<file path="src/rtl/nn_pkg.sv">
// Shared types and width helpers for the dense-layer sequencer.
package nn_pkg;

    typedef enum logic [2:0] {
        S_IDLE,
        S_BIAS,
        S_MAC,
        S_DRAIN,
        S_WRITE,
        S_DONE
    } state_e;

    // Wide enough for a full N-term dot product of WIDTH x WIDTH products plus a shifted bias.
    function automatic int acc_width(input int width, input int n);
        return 2 * width + $clog2(n) + 1;
    endfunction

    // Keeps single-entry memories at a 1-bit address rather than zero width.
    function automatic int addr_width(input int depth);
        return (depth <= 1) ? 1 : $clog2(depth);
    endfunction

endpackage

</file>
<file path="src/rtl/dense_seq_ctrl_if.sv">
// Control handshake plus x/w/b read ports and y write port of the dense-layer sequencer.
interface dense_seq_ctrl_if #(
    parameter int B     = 15,
    parameter int M     = 64,
    parameter int N     = 2,
    parameter int WIDTH = 16
);
    import nn_pkg::*;

    localparam int XAW = addr_width(B * N);
    localparam int WAW = addr_width(M * N);
    localparam int BAW = addr_width(M);
    localparam int YAW = addr_width(B * M);

    logic                    start;
    logic                    busy;
    logic                    done;
    logic [XAW-1:0]          x_addr;
    logic signed [WIDTH-1:0] x_data;
    logic [WAW-1:0]          w_addr;
    logic signed [WIDTH-1:0] w_data;
    logic [BAW-1:0]          b_addr;
    logic signed [WIDTH-1:0] b_data;
    logic [YAW-1:0]          y_addr;
    logic signed [WIDTH-1:0] y_data;
    logic                    y_we;

    modport master (
        input  start, x_data, w_data, b_data,
        output busy, done, x_addr, w_addr, b_addr, y_addr, y_data, y_we
    );

    modport slave (
        output start, x_data, w_data, b_data,
        input  busy, done, x_addr, w_addr, b_addr, y_addr, y_data, y_we
    );

endinterface

</file>
<file path="src/rtl/fxp_requant.sv">
// Fixed-point requantisation: floor shift by FRAC, saturate to WIDTH, optional ReLU.
module fxp_requant #(
    parameter int WIDTH = 16,
    parameter int FRAC  = 8,
    parameter int ACC_W = 34,
    parameter int RELU  = 1
) (
    input  logic signed [ACC_W-1:0] acc,
    output logic signed [WIDTH-1:0] y
);

    localparam logic signed [ACC_W-1:0] MAX_V = {{(ACC_W-WIDTH+1){1'b0}}, {(WIDTH-1){1'b1}}};
    localparam logic signed [ACC_W-1:0] MIN_V = {{(ACC_W-WIDTH+1){1'b1}}, {(WIDTH-1){1'b0}}};

    logic signed [ACC_W-1:0] shifted;
    logic signed [WIDTH-1:0] sat;

    always_comb begin
        shifted = acc >>> FRAC;
        if (shifted > MAX_V) begin
            sat = {1'b0, {(WIDTH-1){1'b1}}};
        end else if (shifted < MIN_V) begin
            sat = {1'b1, {(WIDTH-1){1'b0}}};
        end else begin
            sat = shifted[WIDTH-1:0];
        end
        y = sat;
        if (RELU != 0 && sat[WIDTH-1]) begin
            y = '0;
        end
    end

endmodule

</file>
<file path="src/rtl/dense_seq_ctrl.sv">
// Sequencer for one dense layer: y[b][m] = requant(bias[m] + sum_k x[b][k]*w[m][k]).
//
// state   | meaning
// IDLE    | waiting for start; all outputs 0
// BIAS    | b_addr=m issued, bias word arrives next cycle
// MAC     | N cycles issuing x/w addresses; first cycle loads bias, rest accumulate
// DRAIN   | accumulate product of the last MAC address pair
// WRITE   | y_we=1 with requantised acc at b*M+m
// DONE    | one-cycle done pulse, back to IDLE
module dense_seq_ctrl
    import nn_pkg::*;
#(
    parameter int B     = 15,
    parameter int M     = 64,
    parameter int N     = 2,
    parameter int WIDTH = 16,
    parameter int FRAC  = 8,
    parameter int RELU  = 1
) (
    input  logic             clk,
    input  logic             rst,
    dense_seq_ctrl_if.master bus
);

    localparam int ACC_W = acc_width(WIDTH, N);
    localparam int BW    = addr_width(B);
    localparam int MW    = addr_width(M);
    localparam int KW    = addr_width(N);
    localparam int XAW   = addr_width(B * N);
    localparam int WAW   = addr_width(M * N);
    localparam int YAW   = addr_width(B * M);

    state_e                  state_q, state_d;
    logic [BW-1:0]           b_q, b_d;
    logic [MW-1:0]           m_q, m_d;
    logic [KW-1:0]           k_q, k_d;
    logic signed [ACC_W-1:0] acc_q, acc_d;

    logic signed [2*WIDTH-1:0] prod;
    logic signed [ACC_W-1:0]   prod_ext;
    logic signed [ACC_W-1:0]   bias_ext;
    logic signed [WIDTH-1:0]   y_req;

    assign prod     = bus.x_data * bus.w_data;
    assign prod_ext = {{(ACC_W-2*WIDTH){prod[2*WIDTH-1]}}, prod};
    assign bias_ext = {{(ACC_W-WIDTH){bus.b_data[WIDTH-1]}}, bus.b_data} <<< FRAC;

    fxp_requant #(
        .WIDTH (WIDTH),
        .FRAC  (FRAC),
        .ACC_W (ACC_W),
        .RELU  (RELU)
    ) u_requant (
        .acc (acc_q),
        .y   (y_req)
    );

    always_ff @(posedge clk or posedge rst) begin
        if (rst) begin
            state_q <= S_IDLE;
            b_q     <= '0;
            m_q     <= '0;
            k_q     <= '0;
            acc_q   <= '0;
        end else begin
            state_q <= state_d;
            b_q     <= b_d;
            m_q     <= m_d;
            k_q     <= k_d;
            acc_q   <= acc_d;
        end
    end

    always_comb begin
        state_d    = state_q;
        b_d        = b_q;
        m_d        = m_q;
        k_d        = k_q;
        acc_d      = acc_q;
        bus.busy   = 1'b0;
        bus.done   = 1'b0;
        bus.x_addr = '0;
        bus.w_addr = '0;
        bus.b_addr = '0;
        bus.y_addr = '0;
        bus.y_data = '0;
        bus.y_we   = 1'b0;

        unique case (state_q)
            S_IDLE: begin
                if (bus.start) begin
                    state_d = S_BIAS;
                    b_d     = '0;
                    m_d     = '0;
                    k_d     = '0;
                end
            end

            S_BIAS: begin
                bus.busy   = 1'b1;
                bus.b_addr = m_q;
                k_d        = '0;
                state_d    = S_MAC;
            end

            S_MAC: begin
                bus.busy   = 1'b1;
                bus.x_addr = XAW'(int'(b_q) * N + int'(k_q));
                bus.w_addr = WAW'(int'(m_q) * N + int'(k_q));
                // Data on the ports belongs to the previous cycle's address: bias first, then products.
                if (k_q == '0) begin
                    acc_d = bias_ext;
                end else begin
                    acc_d = acc_q + prod_ext;
                end
                if (k_q == KW'(N - 1)) begin
                    state_d = S_DRAIN;
                end else begin
                    k_d = k_q + KW'(1);
                end
            end

            S_DRAIN: begin
                bus.busy = 1'b1;
                acc_d    = acc_q + prod_ext;
                state_d  = S_WRITE;
            end

            S_WRITE: begin
                bus.busy   = 1'b1;
                bus.y_we   = 1'b1;
                bus.y_addr = YAW'(int'(b_q) * M + int'(m_q));
                bus.y_data = y_req;
                if (m_q == MW'(M - 1)) begin
                    m_d = '0;
                    if (b_q == BW'(B - 1)) begin
                        state_d = S_DONE;
                    end else begin
                        b_d     = b_q + BW'(1);
                        state_d = S_BIAS;
                    end
                end else begin
                    m_d     = m_q + MW'(1);
                    state_d = S_BIAS;
                end
            end

            S_DONE: begin
                bus.done = 1'b1;
                state_d  = S_IDLE;
            end

            default: begin
                state_d = S_IDLE;
            end
        endcase
    end

endmodule

</file>
<file path="src/flat_wrapper.sv">
// flat-port wrapper written by rule: the top's interface ports become plain ports
module dense_seq_ctrl_flat import nn_pkg::*;
#(
    parameter int B     = 15,
    parameter int M     = 64,
    parameter int N     = 2,
    parameter int WIDTH = 16,
    parameter int FRAC  = 8,
    parameter int RELU  = 1
)
  (clk, rst, bus_start, bus_x_data, bus_w_data, bus_b_data, bus_busy, bus_done, bus_x_addr, bus_w_addr, bus_b_addr, bus_y_addr, bus_y_data, bus_y_we);
  dense_seq_ctrl_if #(.B(B), .M(M), .N(N), .WIDTH(WIDTH)) bus_i ();
  input  logic clk;
  input  logic rst;
  input wire logic [$bits(bus_i.start)-1:0] bus_start;
  input wire logic [$bits(bus_i.x_data)-1:0] bus_x_data;
  input wire logic [$bits(bus_i.w_data)-1:0] bus_w_data;
  input wire logic [$bits(bus_i.b_data)-1:0] bus_b_data;
  output wire logic [$bits(bus_i.busy)-1:0] bus_busy;
  output wire logic [$bits(bus_i.done)-1:0] bus_done;
  output wire logic [$bits(bus_i.x_addr)-1:0] bus_x_addr;
  output wire logic [$bits(bus_i.w_addr)-1:0] bus_w_addr;
  output wire logic [$bits(bus_i.b_addr)-1:0] bus_b_addr;
  output wire logic [$bits(bus_i.y_addr)-1:0] bus_y_addr;
  output wire logic [$bits(bus_i.y_data)-1:0] bus_y_data;
  output wire logic [$bits(bus_i.y_we)-1:0] bus_y_we;
  assign bus_i.start = bus_start;
  assign bus_i.x_data = bus_x_data;
  assign bus_i.w_data = bus_w_data;
  assign bus_i.b_data = bus_b_data;
  assign bus_busy = bus_i.busy;
  assign bus_done = bus_i.done;
  assign bus_x_addr = bus_i.x_addr;
  assign bus_w_addr = bus_i.w_addr;
  assign bus_b_addr = bus_i.b_addr;
  assign bus_y_addr = bus_i.y_addr;
  assign bus_y_data = bus_i.y_data;
  assign bus_y_we = bus_i.y_we;
  dense_seq_ctrl #(.B(B), .M(M), .N(N), .WIDTH(WIDTH), .FRAC(FRAC), .RELU(RELU)) u_core (.clk(clk), .rst(rst), .bus(bus_i));
endmodule
</file>
<file path="config.mk">
export PLATFORM = ihp-sg13g2
export DESIGN_NAME = dense_seq_ctrl_flat
export DESIGN_NICKNAME = d
export VERILOG_FILES = /design/src/rtl/nn_pkg.sv /design/src/rtl/dense_seq_ctrl_if.sv /design/src/rtl/fxp_requant.sv /design/src/rtl/dense_seq_ctrl.sv /design/src/flat_wrapper.sv
export SDC_FILE = /design/constraint.sdc
export NUM_CORES = 1
export LEC_CHECK = 0
export BUFFER_PORTS_ARGS = -buffer_cell sg13g2_buf_2
export CAP_MARGIN = 10
export CORE_MARGIN = 22
export CORE_UTILIZATION = 59
export DETAILED_ROUTE_END_ITERATION = 8
export MAX_ROUTING_LAYER = Metal4
export PLACE_DENSITY = 0.78
export SLEW_MARGIN = 5
export SYNTH_ARGS = -nofsm -noshare
export SYNTH_HDL_FRONTEND = slang
export SYNTH_SLANG_ARGS = --single-unit
</file>
<file path="constraint.sdc">
create_clock -name clk -period 4.06 [get_ports clk]
set_input_delay 0.203 -clock clk [delete_from_list [all_inputs] [get_ports clk]]
set_output_delay 0.203 -clock clk [all_outputs]
set_load 0.05 [all_outputs]
</file>
==> insert_results.sql, run 1 <==
INSERT INTO impl_metrics (metric_group, metric, value, unit) VALUES
('logic_synthesis', 'synth.top_cells.by_area', 'sg13g2_xnor2_1 (18%), sg13g2_o21ai_1 (9.7%), sg13g2_nand2_1 (9.3%), sg13g2_xor2_1 (6.7%), sg13g2_dfrbpq_1 (6.5%)', ''),
('global_routing', 'first_pass_grt_wire_length', '129000', 'µm'),
('critical_path', 'timing.critical_path.slowest_cell_delay', '220', 'ps'),
('layout', 'number_of_nets_in_the_final_layout', '3630', ''),
('place', 'place_area', '35400', 'µm²'),
('logic_synthesis', 'ys.warnings.count', '1', ''),
('critical_path', 'start_kind', 'input port', ''),
('sta', 'setup_repair_after_global_routing_missed_its_margin', 'true', ''),
('critical_path', 'worst_path_arrival_time', '4050', 'ps'),
('cts', 'cts_root_buf', 'sg13g2_buf_8', ''),
('hold_path', 'hold_class', 'in -> reg', ''),
('sta', 'timing_hold_violations_final', '0', ''),
('sta', 'final-max-slew-violation-count', '0', ''),
('sta', 'worst_clock_skew', '3.82', 'ps'),
('cts', 'post_cts_hold_buffer_count', '0', ''),
('global_routing', 'global_route.usage.total', '17.0', '%'),
('routing', 'routed.top_layer', 'Metal4', ''),
('routing', 'first_drt_iteration_drcs', '2079', ''),
('layout', 'postLayoutCellArea', '37200', 'µm²'),
('critical_path', 'worstSetupEndpointType', 'register', ''),
('cts', 'clk_pin_slew', '30', 'ps'),
('cts', 'worstSkewPairLatency', '180', 'ps'),
('critical_path', 'worst_ep_required_time', '4120', 'ps'),
('cts', 'clock_tree_from_tritoncts', 'built', ''),
('routing', 'detailedRoute.firstPassIterationCount', '5', ''),
('routing', 'wirelength_metal2', '42700', 'µm'),
('place', 'detailedPlacementHpwl', '70200', 'µm'),
('layout', 'flow.area_growth_from_synthesis', '3.34', '%'),
('logic_synthesis', 'yosys.cell_types.count', '43', ''),
('logic_synthesis', 'yosys.area.top_type', 'sg13g2_xnor2_1', ''),
('logic_synthesis', 'synthesis.area', '36000', 'µm²'),
('routing', 'final_antenna_net_count', '0', ''),
('global_routing', 'grt_start_max_net_pins', '9', ''),
('logic_synthesis', 'synth_largest_type_area_fraction', '17.6', '%'),
('global_routing', 'globalRoute.totalOverflow', '0', ''),
('routing', 'wl_metal3', '33300', 'µm'),
('layout', 'antennaDiodeCount', '0', ''),
('global_routing', 'first_global_vias', '20600', ''),
('place', 'routabilityCongestion', '0.647', ''),
('logic_synthesis', 'synthesis.nets', '3338', ''),
('sta', 'worstMarginPinSlew', '362', 'ps'),
('sta', 'final.min_clock_period', '4000', 'ps'),
('run_status', 'run_status', 'completed', ''),
('critical_path', 'crit_path_max_fanout', '8', ''),
('floorplanning', 'initial_utilization', '59.3', '%'),
('sta', 'drv_fanout', '0', ''),
('logic_synthesis', 'syn-instance-count', '3287', ''),
('critical_path', 'critPathKind', 'in -> reg', ''),
('routing', 'via_count', '23900', ''),
('sta', 'setup_viol', '0', ''),
('place', 'total_of_buffers_placed_on_input_and_output_ports', '96', ''),
('global_routing', 'grt_antenna_before_repair', '0', ''),
('floorplanning', 'core', '60600', 'µm²'),
('sta', 'timing.max_slew.rel_slack', '85.6', '%'),
('floorplanning', 'area_of_the_die', '84600', 'µm²'),
('cts', 'clockBufferDepth', '2', ''),
('routing', 'avgRoutedWirePerCell', '23.9', 'µm'),
('logic_synthesis', 'seq_area_frac_synth', '6.54', '%'),
('logic_synthesis', 'synth-main-ff-cell', 'sg13g2_dfrbpq_1', ''),
('floorplanning', 'rows', '65', ''),
('floorplanning', 'dieHeight', '291', 'µm'),
('logic_synthesis', 'synthesis.area_per_instance', '10.9', 'µm²'),
('routing', 'metal4WireLength', '9320', 'µm'),
('cts', 'cts_num_sinks', '48', ''),
('routing', 'drt-total-wl', '85300', 'µm'),
('logic_synthesis', 'synth.ff_latch_count', '48', ''),
('layout', 'fillerInstances', '3427', ''),
('routing', 'routed_via_density', '6.68', ''),
('sta', 'max_freq', '250', 'MHz'),
('layout', 'drive_gt1_share', '7.66', '%'),
('floorplanning', 'n_tap_cell', '0', ''),
('critical_path', 'cpMostUsedCell', 'sg13g2_buf_2', ''),
('floorplanning', 'i_o_pin_cnt', '98', ''),
('run', 'max_cap_violations', '0', ''),
('cts', 'numCtsBuffers', '9', ''),
('sta', 'finalCritPeriodShare', '98.4', '%'),
('critical_path', 'timing.critical_path.slowest_stage_cell', 'sg13g2_xnor2_1', ''),
('floorplanning', 'chip_width', '291', 'µm'),
('routing', 'drc', '0', ''),
('cts', 'cts.htree.levels', '3', ''),
('layout', 'fin_util', '61.3', '%');
==> registers in the layout (all words and copies together) (netlist names) <==
name / cells
u_core.k_q: 1
u_core.state_q: 3
u_core.m_q: 6
u_core.b_q: 4
u_core.acc_q: 34
==> worst paths after layout <==
kind,start,end,slack (ps),depth (start not counted)
max in group asynchronous,rst,u_core.acc_q[25],2970,5
min,bus_b_data[13],u_core.acc_q[21],270,5
max,bus_w_data[2],u_core.acc_q[19],60,32
max reg2reg,u_core.acc_q[5],u_core.acc_q[6],180,39
min reg2reg,u_core.m_q[3],u_core.m_q[3],310,1
min in group asynchronous,rst,u_core.acc_q[4],350,2
==> through the flow <==
stage | setup WS [ps] | hold WS, ps | cells | TNS [ps]
floorplan | 604 | 299 | 3287 | 0
global placement | 107 | 300 | 3388 | 0
detailed placement | -127 | 302 | 3388 | -369
CTS | 54.8 | 259 | 3397 | 0
global route | -202 | 279 | 3577 | -1010
finish | 64.1 | 275 | 3577 | 0
==> critical path: cells and delay by family <==
kind / cells / cell delay [ps]
mux: 2 / 310
simple gates: 5 / 410
compound gates: 10 / 1140
buf+inv: 9 / 1050
xor+xnor: 6 / 920
==> per-layer routing <==
metal	track usage (%)	vias to the layer above
Metal5	-	-
Metal1	-	11600
Metal4	1.40	0
Metal3	17.3	1491
Metal2	32.3	10800
==> Yosys cell counts, types with 32 or more instances <==
master / n
sg13g2_dfrbpq_1: 48
sg13g2_a21o_1: 83
sg13g2_o21ai_1: 384
sg13g2_buf_1: 187
sg13g2_or2_1: 54
sg13g2_nand2b_1: 63
sg13g2_nor2b_1: 36
sg13g2_buf_8: 63
sg13g2_xor2_1: 167
sg13g2_a22oi_1: 103
sg13g2_a21oi_1: 232
sg13g2_and2_1: 91
sg13g2_buf_4: 32
sg13g2_nand2_1: 460
sg13g2_nor3_1: 80
sg13g2_nor2_1: 241
sg13g2_nand3_1: 85
sg13g2_inv_1: 101
sg13g2_buf_2: 67
sg13g2_xnor2_1: 435
sg13g2_nand4_1: 80
==> cell usage in the layout (no fill, tap or decap), drive strengths merged <==
cell type	count
nand3b	21
xnor2	435
a21o	84
nand4	80
xor2	167
tielo	1
or3	21
nand3	85
inv	102
a22oi	103
nand2	476
o21ai	384
mux2	20
and4	11
nor4	17
a21oi	244
nor3	81
a221oi	22
dfrbpq	48
nand2b	64
nor2	245
and3	31
buf	650
or4	3
and2	92
or2	54
nor2b	36
==> repair_timing <==
item / in CTS / in global routing
endpoints found under the setup margin: 0 / 13
setup buffers: 0 / 180
gates resized for setup: 0 / 47
==> cells by family (layout without fill, tap and decap cells) <==
logic type	after synthesis	count (layout)	share of synthesized area [%]
simple gates	1317	1317	31.3
compound gates	837	837	23.0
xor+xnor	602	602	24.3
buf+inv	462	752	13.8
flops	48	48	6.54
mux	20	20	1.01
other cells	1	1	0.0202
==> area by class of cell <==
type	instances	area [µm²]	share of cell area, %
tie	1	7.26	0.0195
inverter	102	557	1.50
timing repair buffer	641	5320	14.3
multi-input combinational	2776	28700	77.3
clock buffer	9	212	0.571
sequential	48	2350	6.33
Power of run 1 is not shown: default switching activity piles up to over one toggle a cycle in this logic, so the estimate is an artifact.
==> run 2, diff against run 1 <==
--- a/config.mk
+++ b/config.mk
@@ -9,6 +9,7 @@
 export CAP_MARGIN = 10
 export CORE_MARGIN = 22
 export CORE_UTILIZATION = 59
+export CTS_CLUSTER_SIZE = 7
 export DETAILED_ROUTE_END_ITERATION = 8
 export MAX_ROUTING_LAYER = Metal4
 export PLACE_DENSITY = 0.78
==> constraint.sdc (replaced) <==
create_clock -name clk -period 4.06 [get_ports clk]
set_input_delay 0.406 -clock clk [delete_from_list [all_inputs] [get_ports clk]]
set_output_delay 0.406 -clock clk [all_outputs]
set_load 0.05 [all_outputs]
==> run 2 against run 1 <==
Against the previous run:
- flip-flop and latch count did not move
- global-route usage rose by 1.1 points
- clock skew fell by 1.7 ps
==> insert_results.sql, run 2 (synthesized netlist as in run 1, its figures left out) <==
INSERT INTO impl_metrics (metric_group, metric, value, unit) VALUES
('sta', 'final-max-slew-violation-count', '0', ''),
('critical_path', 'worst_setup_path_startpoint', 'bus_x_data[10]', ''),
('critical_path', 'worst_ep_required_time', '4100', 'ps'),
('place', 'total_of_buffers_placed_on_input_and_output_ports', '96', ''),
('cts', 'clock_tree_from_tritoncts', 'built', ''),
('cts', 'post_cts_hold_buffer_count', '0', ''),
('global_routing', 'first_global_vias', '21700', ''),
('routing', 'detailedRoute.firstPassIterationCount', '5', ''),
('run_status', 'run_status', 'completed', ''),
('sta', 'whs', '320', 'ps'),
('global_routing', 'grt_start_max_net_pins', '9', ''),
('layout', 'final-seq-area', '2350', 'µm²'),
('routing', 'wl_metal3', '33800', 'µm'),
('cts', 'cts.htree.levels', '3', ''),
('cts', 'cts_num_sinks', '48', ''),
('run', 'max_cap_violations', '0', ''),
('global_routing', 'globalRoute.totalOverflow', '0', ''),
('routing', 'routed_via_density', '6.61', ''),
('cts', 'clk_pin_slew', '30', 'ps'),
('layout', 'top_register', 'u_core.acc_q', ''),
('routing', 'wirelength_metal2', '46600', 'µm'),
('routing', 'drc', '0', ''),
('critical_path', 'r2r_setup_slack', '340', 'ps'),
('layout', 'commonest_non_fill_non_tap_cell_in_the_layout', 'sg13g2_buf_1', ''),
('layout', 'fillerInstances', '3255', ''),
('sta', 'timing_hold_violations_final', '0', ''),
('sta', 'setup_repair_after_global_routing_missed_its_margin', 'true', ''),
('place', 'routabilityCongestion', '0.621', ''),
('layout', 'largest_registers', 'u_core.acc_q (34), u_core.m_q (6), u_core.b_q (4)', ''),
('sta', 'final.min_clock_period', '3960', 'ps'),
('sta', 'timing.max_slew.rel_slack', '86.3', '%'),
('critical_path', 'timing.critical_path.slowest_stage_cell', 'sg13g2_nor4_1', ''),
('floorplanning', 'chip_width', '291', 'µm'),
('global_routing', 'grt_antenna_before_repair', '0', ''),
('routing', 'final_antenna_net_count', '0', ''),
('sta', 'max_freq', '253', 'MHz'),
('critical_path', 'worstSetupEndpointType', 'register', ''),
('layout', 'most-common-layout-cells', 'sg13g2_buf_1 (640), sg13g2_nand2_1 (441), sg13g2_xnor2_1 (435)', ''),
('layout', 'multi_input_comb_area', '28900', 'µm²'),
('global_routing', 'global_route.usage.total', '18.1', '%'),
('routing', 'via_count', '25300', ''),
('routing', 'metal4WireLength', '10900', 'µm'),
('layout', 'antennaDiodeCount', '0', ''),
('hold_path', 'hold_class', 'reg -> reg', ''),
('layout', 'flow.area_growth_from_synthesis', '12.0', '%'),
('critical_path', 'r2r_cells', '27', ''),
('floorplanning', 'area_of_the_die', '84600', 'µm²'),
('cts', 'worstSkewPairLatency', '180', 'ps'),
('critical_path', 'timing.rr.end', 'u_core.acc_q[28]', ''),
('sta', 'worst_clock_skew', '2.12', 'ps'),
('cts', 'cts_root_buf', 'sg13g2_buf_8', ''),
('cts', 'clockBufferDepth', '2', ''),
('sta', 'worstMarginPinSlew', '345', 'ps'),
('routing', 'avgRoutedWirePerCell', '23.8', 'µm'),
('routing', 'first_drt_iteration_drcs', '2138', ''),
('cts', 'numCtsBuffers', '9', ''),
('floorplanning', 'dieHeight', '291', 'µm'),
('critical_path', 'cpMostUsedCell', 'sg13g2_o21ai_1', ''),
('global_routing', 'first_pass_grt_wire_length', '138000', 'µm'),
('layout', 'largest_register_ff_count', '34', ''),
('critical_path', 'critPathKind', 'in -> reg', ''),
('critical_path', 'timing.critical_path.to', 'u_core.acc_q[28]', ''),
('floorplanning', 'n_tap_cell', '0', ''),
('floorplanning', 'core', '60600', 'µm²'),
('sta', 'finalCritPeriodShare', '97.5', '%'),
('critical_path', 'start_kind', 'input port', ''),
('floorplanning', 'initial_utilization', '59.3', '%'),
('critical_path', 'worst_path_arrival_time', '4000', 'ps'),
('floorplanning', 'rows', '65', ''),
('critical_path', 'reg2reg_from', 'u_core.acc_q[5]', ''),
('layout', 'number_of_nets_in_the_final_layout', '3885', ''),
('layout', 'drive_gt1_share', '9.63', '%'),
('critical_path', 'crit_path_max_fanout', '8', ''),
('routing', 'drt-total-wl', '91400', 'µm'),
('place', 'detailedPlacementHpwl', '75300', 'µm'),
('sta', 'drv_fanout', '0', ''),
('sta', 'setup_viol', '0', ''),
('floorplanning', 'i_o_pin_cnt', '98', ''),
('critical_path', 'timing.critical_path.slowest_cell_delay', '260', 'ps');
-- run 2: cell types whose count changed in the layout (fill, tap and decap cells not counted), sizes merged --
cell | previous run | this run
buf | 650 | 905
-- run 2: worst min path at each step --
stage	startpoint	to	slack [ps]	cells past startpoint
final	u_core.m_q[3]	u_core.m_q[3]	320	1
after detailed placement	u_core.m_q[3]	u_core.m_q[3]	310	1
after floorplan	u_core.acc_q[33]	u_core.acc_q[33]	300	2
after global placement	u_core.m_q[3]	u_core.m_q[3]	310	1
after global routing	u_core.m_q[3]	u_core.m_q[3]	330	1
after CTS	u_core.m_q[3]	u_core.m_q[3]	320	1
-- run 2: routing by layer --
metal | GRT usage (%) | part of all wire, % | vias up
Metal5 | - | 0 | -
Metal4 | 1.44 | 12 | 0
Metal1 | - | - | 12100
Metal2 | 35.6 | 51 | 11400
Metal3 | 17.4 | 37 | 1816
-- run 2: cell type report --
cell class | count | area share, %
multi-input combinational | 2776 | 71.7
timing repair buffer | 896 | 20.5
sequential | 48 | 5.84
inverter | 102 | 1.39
clock buffer | 9 | 0.527
tie | 1 | 0.0180
-- run 2: repair_timing --
item                       4_1_cts  5_1_grt
setup endpoints to repair        2       15
resized for setup                2      209
setup buffers                    1      153
pin swaps                        3      246
-- run 2: critical path: cells and delay by family --
kind / cells / cell delay [ps]
AOI/OAI and AO/OA: 13 / 1810
xor gates and xnor gates: 3 / 370
buffers and inverters: 6 / 520
and+or+nand+nor: 8 / 900
-- run 2: metrics by stage --
stage	setup slack [ps]	TNS [ps]	instances	instance area, µm²	util [%]
after floorplan	401	0	3287	36000	-
after global placement	-68.8	-76.6	3670	37800	62.3
after CTS	0.294	0	3680	38000	62.7
after detailed placement	-288	-1720	3670	37800	62.3
final	102	0	3832	40300	66.5
after global routing	-170	-1220	3832	40300	66.5
Power of run 2 is left out for the same reason.
==> run 3, diff against run 2 <==
--- a/config.mk
+++ b/config.mk
@@ -13,6 +13,7 @@
 export DETAILED_ROUTE_END_ITERATION = 8
 export MAX_ROUTING_LAYER = Metal4
 export PLACE_DENSITY = 0.78
+export REMOVE_ABC_BUFFERS = 1
 export SLEW_MARGIN = 5
 export SYNTH_ARGS = -nofsm -noshare
 export SYNTH_HDL_FRONTEND = slang
==> run 3 against run 2 <==
Against the previous run:
- the flow now finishes with violations (negative setup slack)
- final area up 2.5%
- clock-buffer cell count unchanged
- global-route usage up 0.43 points
- critical path type unchanged
==> insert_results.sql, run 3 (synthesized netlist as in run 1, its figures left out) <==
INSERT INTO impl_metrics (metric_group, metric, value, unit) VALUES
('critical_path', 'critPathKind', 'in -> reg', ''),
('cts', 'clockBufferDepth', '2', ''),
('floorplanning', 'rows', '65', ''),
('cts', 'cts_root_buf', 'sg13g2_buf_8', ''),
('floorplanning', 'initial_utilization', '59.3', '%'),
('floorplanning', 'area_of_the_die', '84600', 'µm²'),
('global_routing', 'grt_antenna_before_repair', '0', ''),
('sta', 'finalCritPeriodShare', '104', '%'),
('critical_path', 'start_kind', 'input port', ''),
('layout', 'commonest_non_fill_non_tap_cell_in_the_layout', 'sg13g2_buf_1', ''),
('run_status', 'run_status', 'finished with violations', ''),
('floorplanning', 'n_tap_cell', '0', ''),
('layout', 'largest_registers', 'u_core.acc_q (34), u_core.m_q (6), u_core.b_q (4)', ''),
('place', 'routabilityCongestion', '0.648', ''),
('sta', 'worstMarginPinSlew', '435', 'ps'),
('floorplanning', 'chip_width', '291', 'µm'),
('sta', 'worst_clock_skew', '9.51', 'ps'),
('floorplanning', 'core', '60600', 'µm²'),
('global_routing', 'grt_start_max_net_pins', '9', ''),
('global_routing', 'first_pass_grt_wire_length', '140000', 'µm'),
('routing', 'via_count', '26000', ''),
('routing', 'first_drt_iteration_drcs', '2446', ''),
('cts', 'numCtsBuffers', '9', ''),
('sta', 'setup_repair_after_global_routing_missed_its_margin', 'true', ''),
('routing', 'detailedRoute.firstPassIterationCount', '6', ''),
('global_routing', 'globalRoute.totalOverflow', '0', ''),
('layout', 'fin_util', '68.2', '%'),
('cts', 'clk_pin_slew', '40', 'ps'),
('critical_path', 'worst_path_arrival_time', '4280', 'ps'),
('layout', 'fillerInstances', '3058', ''),
('floorplanning', 'dieHeight', '291', 'µm'),
('routing', 'drc', '0', ''),
('place', 'detailedPlacementHpwl', '75700', 'µm'),
('sta', 'timing.max_slew.rel_slack', '82.6', '%'),
('cts', 'cts.htree.levels', '3', ''),
('critical_path', 'worst_ep_required_time', '4110', 'ps'),
('global_routing', 'first_global_vias', '22100', ''),
('critical_path', 'timing.critical_path.slowest_stage_cell', 'sg13g2_xnor2_1', ''),
('routing', 'routed_via_density', '6.57', ''),
('layout', 'largest_register_ff_count', '34', ''),
('critical_path', 'timing.critical_path.slowest_cell_delay', '250', 'ps'),
('sta', 'final.min_clock_period', '4220', 'ps'),
('cts', 'clock_tree_from_tritoncts', 'built', ''),
('routing', 'drt-total-wl', '96000', 'µm'),
('sta', 'timing_hold_violations_final', '0', ''),
('layout', 'most-common-layout-cells', 'sg13g2_buf_1 (742), sg13g2_xnor2_1 (435), sg13g2_nand2_1 (433)', ''),
('sta', 'final-max-slew-violation-count', '0', ''),
('sta', 'drv_fanout', '0', ''),
('cts', 'cts_num_sinks', '48', ''),
('routing', 'final_antenna_net_count', '0', ''),
('layout', 'antennaDiodeCount', '0', ''),
('critical_path', 'crit_path_max_fanout', '6', ''),
('sta', 'setup_viol', '12', ''),
('cts', 'worstSkewPairLatency', '190', 'ps'),
('run', 'max_cap_violations', '0', ''),
('layout', 'flow.area_growth_from_synthesis', '14.8', '%'),
('critical_path', 'worstSetupEndpointType', 'register', ''),
('global_routing', 'global_route.usage.total', '18.5', '%'),
('floorplanning', 'i_o_pin_cnt', '98', ''),
('sta', 'setup_slack', '-162', 'ps'),
('critical_path', 'cpMostUsedCell', 'sg13g2_o21ai_1', ''),
('sta', 'max_freq', '237', 'MHz'),
('routing', 'avgRoutedWirePerCell', '24.3', 'µm'),
('cts', 'post_cts_hold_buffer_count', '0', ''),
('layout', 'number_of_nets_in_the_final_layout', '4006', ''),
('layout', 'top_register', 'u_core.acc_q', ''),
('place', 'total_of_buffers_placed_on_input_and_output_ports', '96', ''),
('layout', 'drive_gt1_share', '10.1', '%'),
('run_status', 'violations', 'negative setup slack', ''),
('hold_path', 'hold_class', 'reg -> reg', '');
run 3: cell count changes in the layout (fill, tap and decap cells not counted), moves of 2 or more:
cell            before  now
sg13g2_buf_1       640  742
sg13g2_buf_2       155  177
sg13g2_nand2_1     441  433
sg13g2_nand2_2      35   43
sg13g2_buf_4        35   29
sg13g2_a21oi_1     219  216
sg13g2_a21oi_2      25   28
sg13g2_and2_1       88   86
sg13g2_and2_2        4    6
sg13g2_buf_16        7    9
sg13g2_mux2_1       18   20
sg13g2_mux2_2        2    0
run 3: final timing paths:
| kind | startpoint | endpoint | slack [ps] | depth (start not counted) |
|---|---|---|---|---|
| worst max-delay path | bus_w_data[6] | u_core.acc_q[20] | -160 | 29 |
| worst min register to register | u_core.state_q[2] | u_core.state_q[1] | 300 | 1 |
| min in group asynchronous | rst | u_core.b_q[3] | 620 | 2 |
| worst max register to register | u_core.acc_q[5] | u_core.acc_q[20] | 130 | 27 |
| worst min-delay path | u_core.state_q[2] | u_core.state_q[1] | 300 | 1 |
| max in group asynchronous | rst | u_core.acc_q[2] | 2610 | 5 |
run 3: routing by layer:
metal / vias to the layer above / track usage, % / routed length (µm)
Metal5: - / - / 0
Metal4: 0 / 1.45 / 13700
Metal3: 2030 / 18.5 / 36400
Metal2: 11600 / 35.6 / 45900
Metal1: 12300 / - / -
run 3: repair_timing:
item                                    in CTS  in global routing
endpoints found under the setup margin       3                 16
gates resized for setup                      1                215
pin swaps                                    9                276
setup buffers                                8                158
run 3: critical path: cells and delay by family:
| family | cells | cell delay (ps) |
|---|---|---|
| compound gates | 11 | 1420 |
| xor+xnor | 6 | 950 |
| buf+inv | 5 | 560 |
| simple gates | 7 | 940 |
run 3: layout make-up:
class                      count  area, µm²  share of cell area [%]
clock buffer                   9        212                   0.514
tie                            1       7.26                  0.0176
inverter                     102        559                    1.35
sequential                    48       2350                    5.70
timing repair buffer        1017       9240                    22.4
multi-input combinational   2776      28900                    70.1
run 3: stage by stage:
stage	TNS (ps)	instance area (µm²)	instances	hold slack [ps]	setup WS, ps
floorplan	-426	31600	2927	282	-166
global placement	-440	38700	3778	282	-110
detailed placement	-1710	38700	3778	307	-268
CTS	0	39000	3795	299	2.53
global route	-4380	41300	3953	311	-393
finish	-1040	41300	3953	302	-162
Power of run 3 is left out for the same reason.
